--- config.mk ---
export PLATFORM = asap7
export DESIGN_NAME = alu_arbiter
export DESIGN_NICKNAME = d
export VERILOG_FILES = /design/src/rtl/alu_arbiter.sv
export SDC_FILE = /design/constraint.sdc
export NUM_CORES = 1
export LEC_CHECK = 0
export BUFFER_PORTS_ARGS = -buffer_cell BUFx2_ASAP7_75t_R
export CORE_ASPECT_RATIO = 1.2
export CORE_MARGIN = 2.5
export CORE_UTILIZATION = 39
export CORNER = BC
export DETAILED_ROUTE_END_ITERATION = 12
export GPL_TIMING_DRIVEN = 0
export SKIP_CTS_REPAIR_TIMING = 1
export SYNTH_ARGS = -nofsm -noshare
export SYNTH_HDL_FRONTEND = slang
export SYNTH_SLANG_ARGS = --single-unit
--- constraint.sdc ---
# times in ps, capacitances in fF
create_clock -name clk -period 1130 [get_ports clk]
set_clock_uncertainty 15 [all_clocks]
set_input_delay 56.5 -clock clk [delete_from_list [all_inputs] [get_ports clk]]
set_output_delay 56.5 -clock clk [all_outputs]
set_load 0.5 [all_outputs]
--- src/rtl/alu_arbiter.sv ---
// alu_arbiter: shares one combinational ALU between port 0 (CPU) and port 1 (DMA); result registered one cycle later.
// Define ALU_ARB_PRIO_EN for fixed port-0 priority with a MAX_WAIT starvation guard (default build: round-robin ties).

module alu #(
  parameter int WORD_SIZE = 16
) (
  input  logic [WORD_SIZE-1:0] a,
  input  logic [WORD_SIZE-1:0] b,
  input  logic [3:0]           op,
  output logic [WORD_SIZE-1:0] c,
  output logic                 compare
);
  localparam logic [3:0] OP_ADD = 4'd0;
  localparam logic [3:0] OP_SUB = 4'd1;
  localparam logic [3:0] OP_TCP = 4'd2;
  localparam logic [3:0] OP_AND = 4'd3;
  localparam logic [3:0] OP_OR  = 4'd4;
  localparam logic [3:0] OP_XOR = 4'd5;
  localparam logic [3:0] OP_NOT = 4'd6;
  localparam logic [3:0] OP_SHL = 4'd7;
  localparam logic [3:0] OP_SHR = 4'd8;
  localparam logic [3:0] OP_INC = 4'd9;
  localparam logic [3:0] OP_DEC = 4'd10;
  localparam logic [3:0] OP_LHI = 4'd11;
  localparam logic [WORD_SIZE-1:0] ONE = 1;

  always_comb begin
    c = '0;
    case (op)
      OP_ADD: c = a + b;
      OP_SUB: c = a - b;
      OP_TCP: c = ~a + ONE;
      OP_AND: c = a & b;
      OP_OR:  c = a | b;
      OP_XOR: c = a ^ b;
      OP_NOT: c = ~a;
      OP_SHL: c = a << 1;
      OP_SHR: c = a >> 1;
      OP_INC: c = a + ONE;
      OP_DEC: c = a - ONE;
      // Low half of b moves into the upper half of the word.
      OP_LHI: c = b << (WORD_SIZE / 2);
      default: c = '0;
    endcase
  end

  assign compare = (a == b);
endmodule

module alu_arbiter #(
  parameter int WORD_SIZE = 16,
  parameter int MAX_WAIT  = 4
) (
  input  logic                 clk,
  input  logic                 reset_n,
  input  logic                 req0,
  input  logic                 req1,
  input  logic [3:0]           op0,
  input  logic [3:0]           op1,
  input  logic [WORD_SIZE-1:0] a0,
  input  logic [WORD_SIZE-1:0] b0,
  input  logic [WORD_SIZE-1:0] a1,
  input  logic [WORD_SIZE-1:0] b1,
  output logic                 grant0,
  output logic                 grant1,
  output logic                 rvalid0,
  output logic                 rvalid1,
  output logic [WORD_SIZE-1:0] rdata,
  output logic                 rcmp
);
  localparam logic [3:0] MAX_WAIT_C = 4'(MAX_WAIT);

  logic                 last_grant_q, last_grant_d;
  logic [3:0]           wait_cnt_q, wait_cnt_d;
  logic                 rvalid0_q, rvalid0_d;
  logic                 rvalid1_q, rvalid1_d;
  logic [WORD_SIZE-1:0] rdata_q, rdata_d;
  logic                 rcmp_q, rcmp_d;

  logic [WORD_SIZE-1:0] alu_a, alu_b, alu_c;
  logic [3:0]           alu_op;
  logic                 alu_cmp;

  // Grants are gated by reset so nothing is accepted while reset_n is low.
  always_comb begin
    grant0 = 1'b0;
    grant1 = 1'b0;
    if (reset_n) begin
      if (req0 && !req1) begin
        grant0 = 1'b1;
      end else if (req1 && !req0) begin
        grant1 = 1'b1;
      end else if (req0 && req1) begin
`ifdef ALU_ARB_PRIO_EN
        if (wait_cnt_q == MAX_WAIT_C) grant1 = 1'b1;
        else                          grant0 = 1'b1;
`else
        if (last_grant_q) grant0 = 1'b1;
        else              grant1 = 1'b1;
`endif
      end
    end
  end

  // Port 0 drives the ALU whenever port 1 is not granted.
  assign alu_a  = grant1 ? a1  : a0;
  assign alu_b  = grant1 ? b1  : b0;
  assign alu_op = grant1 ? op1 : op0;

  alu #(.WORD_SIZE(WORD_SIZE)) u_alu (
    .a       (alu_a),
    .b       (alu_b),
    .op      (alu_op),
    .c       (alu_c),
    .compare (alu_cmp)
  );

  always_comb begin
    last_grant_d = last_grant_q;
    if (grant1)      last_grant_d = 1'b1;
    else if (grant0) last_grant_d = 1'b0;

    wait_cnt_d = wait_cnt_q;
    if (!req1 || grant1)            wait_cnt_d = '0;
    else if (wait_cnt_q < MAX_WAIT_C) wait_cnt_d = wait_cnt_q + 4'd1;

    rvalid0_d = grant0;
    rvalid1_d = grant1;
    rdata_d   = (grant0 || grant1) ? alu_c   : rdata_q;
    rcmp_d    = (grant0 || grant1) ? alu_cmp : rcmp_q;
  end

  always_ff @(posedge clk) begin
    if (!reset_n) begin
      last_grant_q <= 1'b1;
      wait_cnt_q   <= '0;
      rvalid0_q    <= 1'b0;
      rvalid1_q    <= 1'b0;
      rdata_q      <= '0;
      rcmp_q       <= 1'b0;
    end else begin
      last_grant_q <= last_grant_d;
      wait_cnt_q   <= wait_cnt_d;
      rvalid0_q    <= rvalid0_d;
      rvalid1_q    <= rvalid1_d;
      rdata_q      <= rdata_d;
      rcmp_q       <= rcmp_d;
    end
  end

  assign rvalid0 = rvalid0_q;
  assign rvalid1 = rvalid1_q;
  assign rdata   = rdata_q;
  assign rcmp    = rcmp_q;
endmodule

# == After elaboration in Yosys (flattened, before gate mapping) ==
# Index checks and enable logic that the tools add are counted.
# word_totals
ff_bits,20
wordCells,49
output_inout_bits,21
input_bits,76
# classes
n_eq_ne,12
addsub,5
reduce_logical,8
mux,14
bitwise_logic,5
# ops
cell,n
$pmux 16 s12,1
$add 16x1->16 const B,2
$mux 16,2
$add 16x16->16,1
$and 16x16->16,1
$eq 16x16->1,1
$eq 4x3->1 const B,4
$eq 4x4->1 const B,4
$not 16->16,1
$or 16x16->16,1
$sub 16x1->16 const B,1
$sub 16x16->16,1
$xor 16x16->16,1
$mux 1,10
$eq 4x2->1 const B,2
$eq 4x1->1 const B,1
$logic_not 4->1,1
$mux 4,1
$logic_and 1x1->1,3
$logic_not 1->1,2
$reduce_or 2->1,1
$logic_or 1x1->1,1
$not 1->1,1

# == Depth between registers and ports, before layout ==
# Gate-level depths: netlist of the first run.
# logic_depth
ltp_word,9
mapped_depth,21
mapped_depth_nobuf,17

# == By module ==
# Synthesis of the first run repeated with hierarchy kept, for this count alone.
# unflattened
hier_cells,714
area_unflattened_um2,79.315
# modules_own_cells
module,seq_area_each_um2,n_inst,cells_per_inst,area_per_inst_um2
alu,0.000,1,537,58.524
alu_arbiter,5.832,1,177,20.791

# == Worst setup path before layout of the first run ==
# Ideal clock, no wire load.
# synth_path
path_kind,input port to flip-flop
start,input port req1
end,register rdata_q[15] (netlist: rdata[15])
arrival_ps,502.3
setup_slack_ps,604.2
n_path_buf,5
t_required_ps,1106.6
setup_ps,8.4
path_stages,21
path_cell_list,AND2x4 > BUFx6f > OAI21x1 > BUFx3 > BUFx4f > BUFx2 > BUFx2 > AO21x1 > AND2x2 > FAx1 > INVx1 > FAx1 > OA33x2 > OA211x2 > OA211x2 > AO32x1 > MAJx2 > MAJx2 > OA211x2 > AO221x1 > OA31x2
# synth_between
elab_chain_len,9
elab_cells_between_ends,38
classes_between,add/sub (5); eq/ne (11); mux (12); bitwise (4); reduce/logical (6)
# synth_lines
item,line,source
"start, declared",57,"input logic req1,"
$logic_and 1x1->1,93,end else if (req0 && req1) begin
$mux 1,93,
$mux 1,91,end else if (req1 && !req0) begin
$mux 1,89,if (req0 && !req1) begin
$mux 1,88,if (reset_n) begin
$mux 16,106,assign alu_a = grant1 ? a1 : a0;
$not 16->16,"32, 36",
$add 16x1->16,32,OP_TCP: c = ~a + ONE;
$pmux 16 s12,29,case (op)
"end signal, assigned",146,rdata_q <= rdata_d;
"end, declared",77,"logic [WORD_SIZE-1:0] rdata_q, rdata_d;"
# Parallel ways exist; a longest one is shown, timed or not.
# A chain may end at the register's enable or synchronous reset.

# == Worst setup path in the final report of the first run ==
# layout_path
start,register last_grant_q
end,register rdata_q[15] (netlist: rdata[15])
# layout_between
elab_chain_len,9
elab_cells_between_ends,36
classes_between,add/sub (5); eq/ne (11); mux (14); bitwise (4); reduce/logical (2)
# layout_lines
item,line,source
"start, declared",73,"logic last_grant_q, last_grant_d;"
"start signal, assigned",142,last_grant_q <= last_grant_d;
$mux 1,98,if (last_grant_q) grant0 = 1'b1;
$mux 1,93,
$mux 1,91,
$mux 1,89,
$mux 1,88,
$mux 16,106,
$not 16->16,"32, 36",
$add 16x1->16,32,
$pmux 16 s12,29,
# Parallel ways exist; a longest one is shown, timed or not.

==> flow_summary.rst, run 1 <==
.. list-table::
   :header-rows: 1

   * - Metric
     - Value
   * - Clock tree root driver cell
     - BUFx4_ASAP7_75t_R
   * - CP dominant cell by count
     - OA211x2_ASAP7_75t_R
   * - RePlAce Congestion
     - roughly 0.66
   * - Core Util, Final
     - 0.4527
   * - Maximum frequency from static timing analysis
     - 1772 MHz
   * - Number of nets in the layout
     - just under 1000
   * - Register-to-Register Setup Slack
     - 566 ps
   * - Area occupied by multi-input gates
     - roughly 74 um2
   * - Reg-to-reg critical path startpoint
     - last_grant_q
   * - Crit Reg-Reg Endpoint
     - rdata[15]
   * - Fraction of layout instances using a drive strength above 1
     - 0.4615
   * - Power, Total
     - 224.3 uW
   * - Setup TNS
     - 0 ps
   * - Height of the die
     - 21.39 um
   * - Start point of the worst hold path
     - req0
   * - Final Critical Period
     - between 500 and 600 ps
   * - Total Die Area
     - 399.1 um2
   * - Number of endpoints failing setup at the final stage
     - 0
   * - Setup slack after layout
     - 565.6 ps
   * - Number of H-tree branching levels
     - 1
   * - Critical path buffer and inverter count
     - 5
   * - M4 Usage GRT
     - 0.03627
   * - Final critical-path share of the clock period
     - 0.4995
   * - Post-Route WL
     - 3.008 mm
   * - Flop and latch count out of synthesis
     - 20
   * - Maximum Capacitance Violations
     - 0
   * - Largest net degree at the start of global routing
     - 13
   * - CP peak stage delay
     - 51 ps
   * - Transition at the pin with the smallest max-transition slack
     - 68.16 ps
   * - Path class of the lowest-slack min-delay path
     - input port to flop
   * - Setup Crit Path Kind
     - flop to flop
   * - Cell family with the largest share of critical-path delay
     - compound AO/OA/AOI/OAI gates
   * - Number of global-route vias before repair
     - approximately 7400
   * - Global-route wire length before repair
     - between 4 and 5 mm
   * - Total leakage power
     - 66.02 nW
   * - Number of placed instances, taps included
     - 1009
   * - Hold EP
     - last_grant_q
   * - Gr busiest metal
     - M3
   * - Wire per inst
     - about 3.0 um
   * - Average via count per standard cell
     - 8.357
   * - Largest fanout of any net on the critical path
     - 10
   * - Primary FF master, synth
     - DFFHQNx1_ASAP7_75t_R
   * - Setup repair after global routing missed its margin
     - no
   * - Port bufs
     - 96
   * - Highest-delay cell along the critical path
     - DFFHQNx1_ASAP7_75t_R
   * - Type of element launching the critical path
     - flop
   * - Number of clock sinks
     - 20
   * - Clock tree from TritonCTS
     - done
   * - Result of the run
     - finished clean
   * - Total track usage
     - 0.08690
   * - Drt first-iter violations
     - 333
   * - Storage cell area
     - 5.832 um2
   * - Clock transition at the registers of the reported paths
     - about 18 ps
   * - Final Max Tran Viols
     - 0
   * - Antenna diode instance count
     - 0
   * - Final HPWL DP
     - 2.583 mm
   * - Standard-cell rows
     - 59
   * - M2 capacity usage during global routing
     - 0.1808
   * - Post-Syn Area per Cell
     - 0.1098 um2
   * - Count of unique library cells instantiated by Yosys
     - 45
   * - Worst setup slack after placement
     - 525.3 ps
   * - Required time reported for the critical path endpoint
     - ~1200 ps
   * - Count of endpoints failing hold in the final timing report
     - 0
   * - Area grow syn2layout
     - 12.39%
   * - Portion of the post-synthesis area used by sequential elements
     - 0.06680
   * - Relative slew margins
     - 0.7870
   * - Post-Syn Nets
     - 874
   * - Worst-skew pair later-pin latency
     - 40 ps
   * - TritonCTS Buffers
     - 3
   * - Number of stages on the worst hold path
     - 3
   * - I/O pin count
     - 97
   * - Filler-free cell count of the finished design
     - between 1000 and 1500
   * - DIE WIDTH
     - 18.66 um
   * - Number of cells produced by synthesis
     - approximately 800
   * - Number of antenna-violating nets in the routed design
     - 0
   * - Power per cell area
     - 2286 nW/um2
   * - DRC violations left
     - 0
   * - Initial Utilization
     - 0.4027
   * - Async set or reset register ratio after synthesis
     - 0
   * - Core Box Area
     - 216.8 um2
   * - M3 Use GR
     - 0.1827
   * - Residual overflow from global routing
     - 0
   * - 1st-pass router iterations
     - 4
   * - Maximum VDD drop
     - between 0.4 and 0.5 mV
   * - Series of cell instances along the critical path
     - OAI21x1 -> BUFx3 -> BUFx4f -> BUFx2 -> BUFx2 -> AO21x1 -> AND2x2 -> FAx1 -> INVx1 -> FAx1 -> OA33x2 -> OA211x2 -> OA211x2 -> AO32x1 -> MAJx2 -> MAJx2 -> OA211x2 -> AO221x1 -> OA31x2
   * - Maximum clock path buffer count
     - 2
   * - Crit path capture type
     - flop
   * - Cell depth of the worst flop-to-flop path
     - 19
   * - Cell area after synthesis
     - 87.31 um2
   * - Number of vias in the routed layout
     - 8466
   * - Worst Path Arrival
     - 588 ps
   * - Fill cells
     - between 1000 and 1500
   * - Number of warnings printed during yosys synthesis
     - 1
## where the power goes
group | total [mW] | internal, mW | switching, mW | leakage, nW
clock | 0.0159 | 0.00686 | 0.00901 | 0.277
sequential | 0.0307 | 0.0299 | 0.000894 | 3.21
combinational | 0.178 | 0.0892 | 0.0885 | 62.5
total | 0.224 | 0.126 | 0.0984 | 66.0
## cell usage in the layout, fill, tap and decap left out, types with 27 or more instances in the layout
master	count
XNOR2x2_ASAP7_75t_R	61
OR3x1_ASAP7_75t_R	47
AO21x1_ASAP7_75t_R	103
OA211x2_ASAP7_75t_R	52
NAND2x1_ASAP7_75t_R	41
BUFx2_ASAP7_75t_R	145
AND3x1_ASAP7_75t_R	35
AO221x1_ASAP7_75t_R	27
AOI21x1_ASAP7_75t_R	38
INVx1_ASAP7_75t_R	54
AND2x2_ASAP7_75t_R	45
## worst max-delay path by stage
stage	cells past startpoint	startpoint	end
2_1_floorplan	21	req1	rdata[15]
3_3_place_gp	22	req1	rdata[15]
3_5_place_dp	22	req1	rdata[15]
4_1_cts	19	last_grant_q	rdata[15]
5_1_grt	19	last_grant_q	rdata[15]
6_report	19	last_grant_q	rdata[15]
## final cells by class
class                           count  area share
Multi-Input combinational cell    661      0.7587
Sequential cell                    20     0.05944
Timing Repair Buffer               96     0.07132
Buffer                             57     0.04562
Inverter                           57     0.02600
Tap cell                          118     0.03507
Clock inverter                      1   0.0007429
Clock buffer                        3    0.003120
## logic make-up after synthesis
family                     Yosys count  share of synthesized area
AOI/OAI and AO/OA                  312                     0.4167
DFF                                 20                    0.06680
xor gates and xnor gates            70                     0.1288
adders and majority gates           16                    0.02655
and+or+nand+nor                    263                     0.2807
buffers and inverters              114                    0.08049
## worst register-to-register path, stage delays in order, from the launching register on
cell and delay, ps:
DFFHQNx1_ASAP7_75t_R 51, OAI21x1_ASAP7_75t_R 29, BUFx3_ASAP7_75t_R 27, BUFx4f_ASAP7_75t_R 22, BUFx2_ASAP7_75t_R 33, BUFx2_ASAP7_75t_R 35
AO21x1_ASAP7_75t_R 35, AND2x2_ASAP7_75t_R 23, FAx1_ASAP7_75t_R 20, INVx1_ASAP7_75t_R 17, FAx1_ASAP7_75t_R 23, OA33x2_ASAP7_75t_R 37
OA211x2_ASAP7_75t_R 24, OA211x2_ASAP7_75t_R 31, AO32x1_ASAP7_75t_R 32, MAJx2_ASAP7_75t_R 23, MAJx2_ASAP7_75t_R 23, OA211x2_ASAP7_75t_R 23
AO221x1_ASAP7_75t_R 22, OA31x2_ASAP7_75t_R 17
## Yosys cell counts, types with 10 or more instances
cell type	number	share of area
AO21x1_ASAP7_75t_R	103	0.10
DFFHQNx1_ASAP7_75t_R	20	0.067
OR3x1_ASAP7_75t_R	47	0.047
AND3x1_ASAP7_75t_R	35	0.035
XNOR2x2_ASAP7_75t_R	61	0.11
BUFx2_ASAP7_75t_R	49	0.041
NAND2x1_ASAP7_75t_R	41	0.041
OR5x1_ASAP7_75t_R	10	0.013
INVx1_ASAP7_75t_R	54	0.027
AOI21x1_ASAP7_75t_R	38	0.051
MAJx2_ASAP7_75t_R	13	0.020
OR2x2_ASAP7_75t_R	18	0.018
OA21x2_ASAP7_75t_R	26	0.030
AO32x1_ASAP7_75t_R	17	0.023
OA211x2_ASAP7_75t_R	52	0.069
AND4x1_ASAP7_75t_R	13	0.015
AND2x2_ASAP7_75t_R	45	0.045
OR4x1_ASAP7_75t_R	20	0.023
NOR2x1_ASAP7_75t_R	19	0.019
AO221x1_ASAP7_75t_R	27	0.045
## routing by layer
layer  routed length (um)  up-vias
M7                      0        -
M6                      0        0
M5                    107        2
M4                    400       88
M3                   1465      635
M2                   1035     4551
M1                      -     3190
## state kept, by name, indices dropped and copies added, names as in the netlist
name          cells
rvalid0           1
rcmp              1
last_grant_q      1
rdata            16
rvalid1           1
## through the flow
step / hold slack, ps / area [um2]
2_1_floorplan: 25.59 / 87.31
3_3_place_gp: 27.42 / 97.74
3_5_place_dp: 28.28 / 97.74
4_1_cts: 22.31 / 98.12
5_1_grt: 23.36 / 98.12
6_report: 23.61 / 98.12
Note: power is estimated with default switching activity, not from simulation.
==> inputs of run 2 (changes only) <==
- clock period: 1130 -> 560 ps (I/O delays scaled with it)
==> run 2 against run 1 <==
  * Worst hold slack lost 20 ps
  * Sequential power grew 100%
  * Critical path type unchanged
  * Critical path depth is the same
  * Final area is essentially flat
  * Combinational power grew 100%
  * First-iteration DRC count shrank 14%
  * Worst setup slack lost 530 ps
  * Sequential share of layout area is essentially flat
  * Fmax grew 8.5%
  * Clock power grew 100%
  * Total power grew 100%
  * Global-route usage is the same
==> flow_summary.rst, run 2 (synthesized netlist as in run 1, its figures left out) <==
.. list-table::
   :header-rows: 1

   * - Metric
     - Value
   * - Result of the run
     - finished clean
   * - Number of stages on the worst hold path
     - 4 (+1)
   * - 1st-pass router iterations
     - 4 (unchanged)
   * - Hold EP
     - last_grant_q
   * - Power, Total
     - 452.3 uW (+100%)
   * - Start point of the worst hold path
     - req1
   * - Maximum Capacitance Violations
     - 0 (unchanged)
   * - Worst setup slack after placement
     - -16.22 ps (-541.5 ps)
   * - RePlAce Congestion
     - 0.6567 (unchanged)
   * - Total leakage power
     - 65.91 nW (-0.17%)
   * - Number of vias in the routed layout
     - 8469 (+0.035%)
   * - Reg-to-reg critical path startpoint
     - last_grant_q
   * - M4 routed wirelength
     - 374 um (-6.5%)
   * - Number of endpoints failing setup at the final stage
     - 0 (unchanged)
   * - Register-to-Register Setup Slack
     - 40 ps (-526 ps)
   * - Residual overflow from global routing
     - 0 (unchanged)
   * - Required time reported for the critical path endpoint
     - 584 ps (-570 ps)
   * - Number of placed instances, taps included
     - 1009 (unchanged)
   * - Total Die Area
     - 399.1 um2 (unchanged)
   * - Leading cell types in the layout, fill and taps excluded
     - BUFx2_ASAP7_75t_R, AO21x1_ASAP7_75t_R, XNOR2x2_ASAP7_75t_R, INVx1_ASAP7_75t_R, OA211x2_ASAP7_75t_R
   * - Worst Path Arrival
     - 544 ps (-44 ps)
   * - Crit Reg-Reg Endpoint
     - rdata[15]
   * - TritonCTS Buffers
     - 3 (unchanged)
   * - Initial Utilization
     - 0.4027 (unchanged)
   * - Number of antenna-violating nets in the routed design
     - 0 (unchanged)
   * - Clock tree from TritonCTS
     - done
   * - I/O pin count
     - 97 (unchanged)
   * - Number of global-route vias before repair
     - 7421 (unchanged)
   * - Crit path capture type
     - flop
   * - Height of the die
     - 21.39 um (unchanged)
   * - Number of nets in the layout
     - 974 (-0.10%)
   * - Total track usage
     - 0.08690 (unchanged)
   * - Path class of the lowest-slack min-delay path
     - input port to flop
   * - Final HPWL DP
     - 2.583 mm (unchanged)
   * - Fraction of layout instances using a drive strength above 1
     - 0.4609 (-0.0006024)
   * - Setup slack after layout
     - 39.98 ps (-525.6 ps)
   * - Filler-free cell count of the finished design
     - 1012 (-0.099%)
   * - Most frequent standard cell in the layout excluding fill and tap cells
     - BUFx2_ASAP7_75t_R
   * - Highest-delay cell along the critical path
     - DFFHQNx1_ASAP7_75t_R
   * - Worst-skew pair later-pin latency
     - 40 ps (about the same)
   * - Critical path buffer and inverter count
     - 5 (unchanged)
   * - Largest net degree at the start of global routing
     - 13 (unchanged)
   * - Maximum clock path buffer count
     - 2 (unchanged)
   * - Maximum frequency from static timing analysis
     - 1923 MHz (+8.5%)
   * - Number of H-tree branching levels
     - 1 (unchanged)
   * - Wire per inst
     - 2.953 um (-0.57%)
   * - Antenna diode instance count
     - 0 (unchanged)
   * - Final Max Tran Viols
     - 0 (unchanged)
   * - M2 wire length
     - 1.058 mm (+2.2%)
   * - Post-Route WL
     - 2.988 mm (-0.66%)
   * - Area grow syn2layout
     - 12.31% (about the same)
   * - Average via count per standard cell
     - 8.369 (+0.13%)
   * - Clock transition at the registers of the reported paths
     - 18 ps (about the same)
   * - Core Util, Final
     - 0.4523 (about the same)
   * - Type of element launching the critical path
     - flop
   * - Global-route wire length before repair
     - 4.372 mm (unchanged)
   * - Largest register FFs
     - 16 (unchanged)
   * - CP peak stage delay
     - 52 ps (about the same)
   * - Setup repair after global routing missed its margin
     - no
   * - DIE WIDTH
     - 18.66 um (unchanged)
   * - Cell family with the largest share of critical-path delay
     - compound AO/OA/AOI/OAI gates
   * - Core Box Area
     - 216.8 um2 (unchanged)
   * - Transition at the pin with the smallest max-transition slack
     - 68.79 ps (+0.6319 ps)
   * - Number of clock sinks
     - 20 (unchanged)
   * - Drt first-iter violations
     - 288 (-14%)
   * - Relative slew margins
     - 0.7850 (-0.001975)
   * - Largest fanout of any net on the critical path
     - 10 (unchanged)
   * - Series of cell instances along the critical path
     - OAI21x1 -> INVx2 -> BUFx2 -> BUFx2 -> AND2x2 -> AO21x1 -> BUFx2 -> FAx1 -> INVx1 -> FAx1 -> OA33x2 -> OA211x2 -> OA211x2 -> AO32x1 -> MAJx2 -> MAJx2 -> OA211x2 -> AO221x1 -> OA31x2
   * - Cell depth of the worst flop-to-flop path
     - 19 (unchanged)
   * - Power per cell area
     - 4613 nW/um2 (+100%)
   * - Standard-cell rows
     - 59 (unchanged)
   * - Final hold slack
     - 3.662 ps (-19.95 ps)
   * - Setup Crit Path Kind
     - flop to flop
   * - DRC violations left
     - 0 (unchanged)
   * - Maximum VDD drop
     - 0.8884 mV (+100%)
   * - Final Critical Period
     - 520.0 ps (-44.43 ps)
   * - Total M3 wirelength after detailed routing
     - 1.449 mm (-1.1%)
   * - Count of endpoints failing hold in the final timing report
     - 0 (unchanged)
   * - Final critical-path share of the clock period
     - 0.9286 (+0.4291)
   * - Clock tree root driver cell
     - BUFx4_ASAP7_75t_R
   * - Port bufs
     - 96 (unchanged)
run 2: cell count changes in the layout (fill, tap and decap cells not counted), sizes merged:
cell,delta
BUF,-1
run 2: layout make-up:
| cell class | instances | area, um2 |
|---|---|---|
| inverter | 57 | 2.552 |
| sequential | 20 | 5.832 |
| buffer | 55 | 4.330 |
| fill | 1274 | 118.7 |
| timing repair buffer | 97 | 7.071 |
| multi-input combinational | 661 | 74.45 |
| tap | 118 | 3.441 |
| clock buffer | 3 | 0.3062 |
| clock inverter | 1 | 0.07290 |
run 2: how the worst max path moves through the flow:
stage / start / end / slack [ps] / depth (start not counted)
3_5_place_dp: req1 / rdata[15] / -16 / 22
6_report: last_grant_q / rdata[15] / 40 / 19
2_1_floorplan: req1 / rdata[15] / 63 / 21
4_1_cts: last_grant_q / rdata[15] / -3 / 19
5_1_grt: last_grant_q / rdata[15] / 18 / 17
3_3_place_gp: req1 / rdata[15] / -17 / 22
run 2: where the power goes:
| part | total, mW | internal, mW | switching (mW) | leakage, nW |
|---|---|---|---|---|
| sequential | 0.0620 | 0.0602 | 0.00180 | 3.21 |
| combinational | 0.358 | 0.180 | 0.178 | 62.4 |
| clock | 0.0321 | 0.0139 | 0.0182 | 0.277 |
run 2: through the flow:
stage | setup TNS (ps) | instance area (um2)
CTS | -3.669 | 98.12
floorplan | 0 | 87.31
global route | 0 | 98.05
detailed placement | -31.64 | 97.74
finish | 0 | 98.05
global placement | -32.89 | 97.74
run 2: worst reg2reg max path: stages (launching register included):
cell and delay, ps:
DFFHQNx1_ASAP7_75t_R 52, OAI21x1_ASAP7_75t_R 21, INVx2_ASAP7_75t_R 19, BUFx2_ASAP7_75t_R 28, BUFx2_ASAP7_75t_R 35, AND2x2_ASAP7_75t_R 21
AO21x1_ASAP7_75t_R 11, BUFx2_ASAP7_75t_R 19, FAx1_ASAP7_75t_R 23, INVx1_ASAP7_75t_R 17, FAx1_ASAP7_75t_R 24, OA33x2_ASAP7_75t_R 37
OA211x2_ASAP7_75t_R 24, OA211x2_ASAP7_75t_R 31, AO32x1_ASAP7_75t_R 33, MAJx2_ASAP7_75t_R 23, MAJx2_ASAP7_75t_R 23, OA211x2_ASAP7_75t_R 23
AO221x1_ASAP7_75t_R 22, OA31x2_ASAP7_75t_R 17
run 2: routing by layer:
| metal | GRT usage | part of all wire | up-vias |
|---|---|---|---|
| M3 | 0.1827 | 0.48 | 595 |
| M5 | 0.01968 | 0.035 | 2 |
| M2 | 0.1808 | 0.35 | 4592 |
| M7 | 0 | 0 | - |
| M1 | - | - | 3188 |
| M6 | 0 | 0 | 0 |
| M4 | 0.03627 | 0.13 | 92 |
==> inputs of run 3 (changes only) <==
- CORE_UTILIZATION: 39 -> 55
- PLACE_DENSITY: unset -> 0.78
==> run 3 against run 2 <==
  * Largest cell class unchanged
  * Via count increased by 0.59%
  * Die area fell by 22%
  * Sequential power about the same
  * Largest power group unchanged
  * Worst hold slack better by 0.74 ps
  * Non-clock buffer count up 1
  * Fmax decreased by 3.8%
  * First-iteration DRC count is 11% higher
  * Combinational power about the same
  * Critical path depth down 1
  * Cell count fell by 1.7%
==> flow_summary.rst, run 3 (synthesized netlist as in run 1, its figures left out) <==
.. list-table::
   :header-rows: 1

   * - Metric
     - Value
   * - Number of clock sinks
     - 20 (unchanged)
   * - Fill cells
     - 969 (-24%)
   * - CP dominant cell by count
     - OA211x2_ASAP7_75t_R
   * - Clock tree root driver cell
     - BUFx4_ASAP7_75t_R
   * - Fraction of layout instances using a drive strength above 1
     - 0.4615 (+0.0006024)
   * - Average via count per standard cell
     - 8.562 (+2.3%)
   * - Setup Crit Path Kind
     - flop to flop
   * - Area occupied by multi-input gates
     - 74.45 um2 (unchanged)
   * - Worst-skew pair later-pin latency
     - 39 ps (about the same)
   * - Total Die Area
     - 310.2 um2 (-22%)
   * - Maximum VDD drop
     - 1.026 mV (+15%)
   * - Leading cell types in the layout, fill and taps excluded
     - BUFx2_ASAP7_75t_R, AO21x1_ASAP7_75t_R, XNOR2x2_ASAP7_75t_R, INVx1_ASAP7_75t_R, OA211x2_ASAP7_75t_R
   * - Series of cell instances along the critical path
     - OAI21x1 -> BUFx3 -> BUFx4f -> BUFx2 -> AO21x1 -> AND2x2 -> FAx1 -> INVx1 -> FAx1 -> OA33x2 -> OA211x2 -> OA211x2 -> AO32x1 -> MAJx2 -> MAJx2 -> OA211x2 -> AO221x1 -> OA31x2
   * - Core Box Area
     - 154.5 um2 (-29%)
   * - M2 capacity usage during global routing
     - 0.2041 (+0.02328)
   * - Standard-cell rows
     - 50 (-15%)
   * - Height of the die
     - 18.80 um (-12%)
   * - Total leakage power
     - 65.99 nW (+0.12%)
   * - Relative slew margins
     - 0.7905 (+0.005462)
   * - M4 Usage GRT
     - 0.04625 (+0.009980)
   * - Maximum frequency from static timing analysis
     - 1850 MHz (-3.8%)
   * - DRC violations left
     - 0 (unchanged)
   * - Highest-delay cell along the critical path
     - DFFHQNx1_ASAP7_75t_R
   * - Post-Route WL
     - 2.700 mm (-9.6%)
   * - Area grow syn2layout
     - 11.79%
   * - 1st-pass router iterations
     - 5 (+1)
   * - Worst Path Arrival
     - 563 ps (+19 ps)
   * - Power per cell area
     - 4605 nW/um2 (-0.17%)
   * - Global-route wire length before repair
     - 3.989 mm (-8.8%)
   * - Port bufs
     - 96 (unchanged)
   * - Clock transition at the registers of the reported paths
     - 17 ps (about the same)
   * - Initial Utilization
     - 0.5649 (+0.1622)
   * - Drt first-iter violations
     - 320 (+11%)
   * - Largest net degree at the start of global routing
     - 13 (unchanged)
   * - I/O pin count
     - 97 (unchanged)
   * - Register-to-Register Setup Slack
     - 20 ps (-20 ps)
   * - Final Critical Period
     - 540.5 ps (+20.43 ps)
   * - Number of H-tree branching levels
     - 1 (unchanged)
   * - Number of antenna-violating nets in the routed design
     - 0 (unchanged)
   * - Final HPWL DP
     - 2.322 mm (-10%)
   * - Largest fanout of any net on the critical path
     - 19 (+9)
   * - TritonCTS Buffers
     - 3 (unchanged)
   * - Number of placed instances, taps included
     - 991 (-1.8%)
   * - Required time reported for the critical path endpoint
     - 583 ps (about the same)
   * - Storage cell area
     - 5.832 um2 (unchanged)
   * - RePlAce Congestion
     - 0.6859 (+4.4%)
   * - Maximum clock path buffer count
     - 2 (unchanged)
   * - Clock tree from TritonCTS
     - done
   * - CP peak stage delay
     - 50 ps (-2 ps)
   * - Result of the run
     - finished clean
   * - M3 Use GR
     - 0.2180 (+0.03532)
   * - Final hold slack
     - 4.403 ps (+0.7410 ps)
   * - Number of vias in the routed layout
     - 8519 (+0.59%)
   * - Gr busiest metal
     - M3
   * - Number of nets in the layout
     - 975 (+0.10%)
   * - Antenna diode instance count
     - 0 (unchanged)
   * - Final Max Tran Viols
     - 0 (unchanged)
   * - Crit path capture type
     - flop
   * - Largest register FFs
     - 16 (unchanged)
   * - Filler-free cell count of the finished design
     - 995 (-1.7%)
   * - Count of endpoints failing hold in the final timing report
     - 0 (unchanged)
   * - Type of element launching the critical path
     - flop
   * - Total track usage
     - 0.1015 (+0.01457)
   * - Final critical-path share of the clock period
     - 0.9651 (+0.03649)
   * - Number of global-route vias before repair
     - 7336 (-1.1%)
   * - Transition at the pin with the smallest max-transition slack
     - 67.04 ps (-1.748 ps)
   * - DIE WIDTH
     - 16.50 um (-12%)
   * - Setup repair after global routing missed its margin
     - no
   * - Maximum Capacitance Violations
     - 0 (unchanged)
   * - Number of endpoints failing setup at the final stage
     - 0 (unchanged)
   * - Wire per inst
     - 2.714 um (-8.1%)
   * - Path class of the lowest-slack min-delay path
     - input port to flop
   * - Most frequent standard cell in the layout excluding fill and tap cells
     - BUFx2_ASAP7_75t_R
   * - Residual overflow from global routing
     - 0 (unchanged)
## run 3: area by class of cell
cell class,instances,area share
multi-input cells,661,0.7628
repair buffers,97,0.07245
flip-flops and latches,20,0.05976
plain buffers,56,0.04512
well taps,100,0.02988
inverters,57,0.02614
clock buffers,3,0.003137
clock inverters,1,0.0007469
## run 3: worst paths after layout
path,start,endpoint,depth (start not counted)
worst max-delay path,last_grant_q,rdata[15],18
worst min-delay path,req1,last_grant_q,4
worst max register to register,last_grant_q,rdata[15],18
worst min register to register,rdata[10],rdata[10],1
## run 3: per-layer routing
| metal | routed length (um) | up-vias |
|---|---|---|
| M1 | - | 3190 |
| M6 | 0 | 0 |
| M4 | 462 | 77 |
| M7 | 0 | - |
| M2 | 833 | 4459 |
| M5 | 82 | 0 |
| M3 | 1321 | 793 |
## run 3: critical path, delay by kind of cell, from the launching register on
kind,cells,cell delay [ps]
flip-flops,1,50
adder cells (fa/ha/maj),4,89
buffers and inverters,4,106
AND/OR/NAND/NOR,1,22
AO/OA/AOI/OAI,9,245
## run 3: where the power goes
part | total [mW] | switching [mW] | internal (mW)
sequential | 0.0621 | 0.00178 | 0.0603
combinational | 0.356 | 0.176 | 0.180
clock | 0.0311 | 0.0173 | 0.0138
total | 0.449 | 0.195 | 0.254
## run 3: metrics by stage
stage	util	instance area, um2	setup slack [ps]	setup TNS (ps)	total power, mW
CTS	0.6315	97.60	6.525	0	0.4469
global route	0.6315	97.60	5.699	0	0.4628
global placement	0.6291	97.22	-9.560	-18.74	0.4143
floorplan	-	87.31	62.75	0	0.3617
finish	0.6315	97.60	19.55	0	0.4494
detailed placement	0.6291	97.22	-8.377	-15.70	0.4165
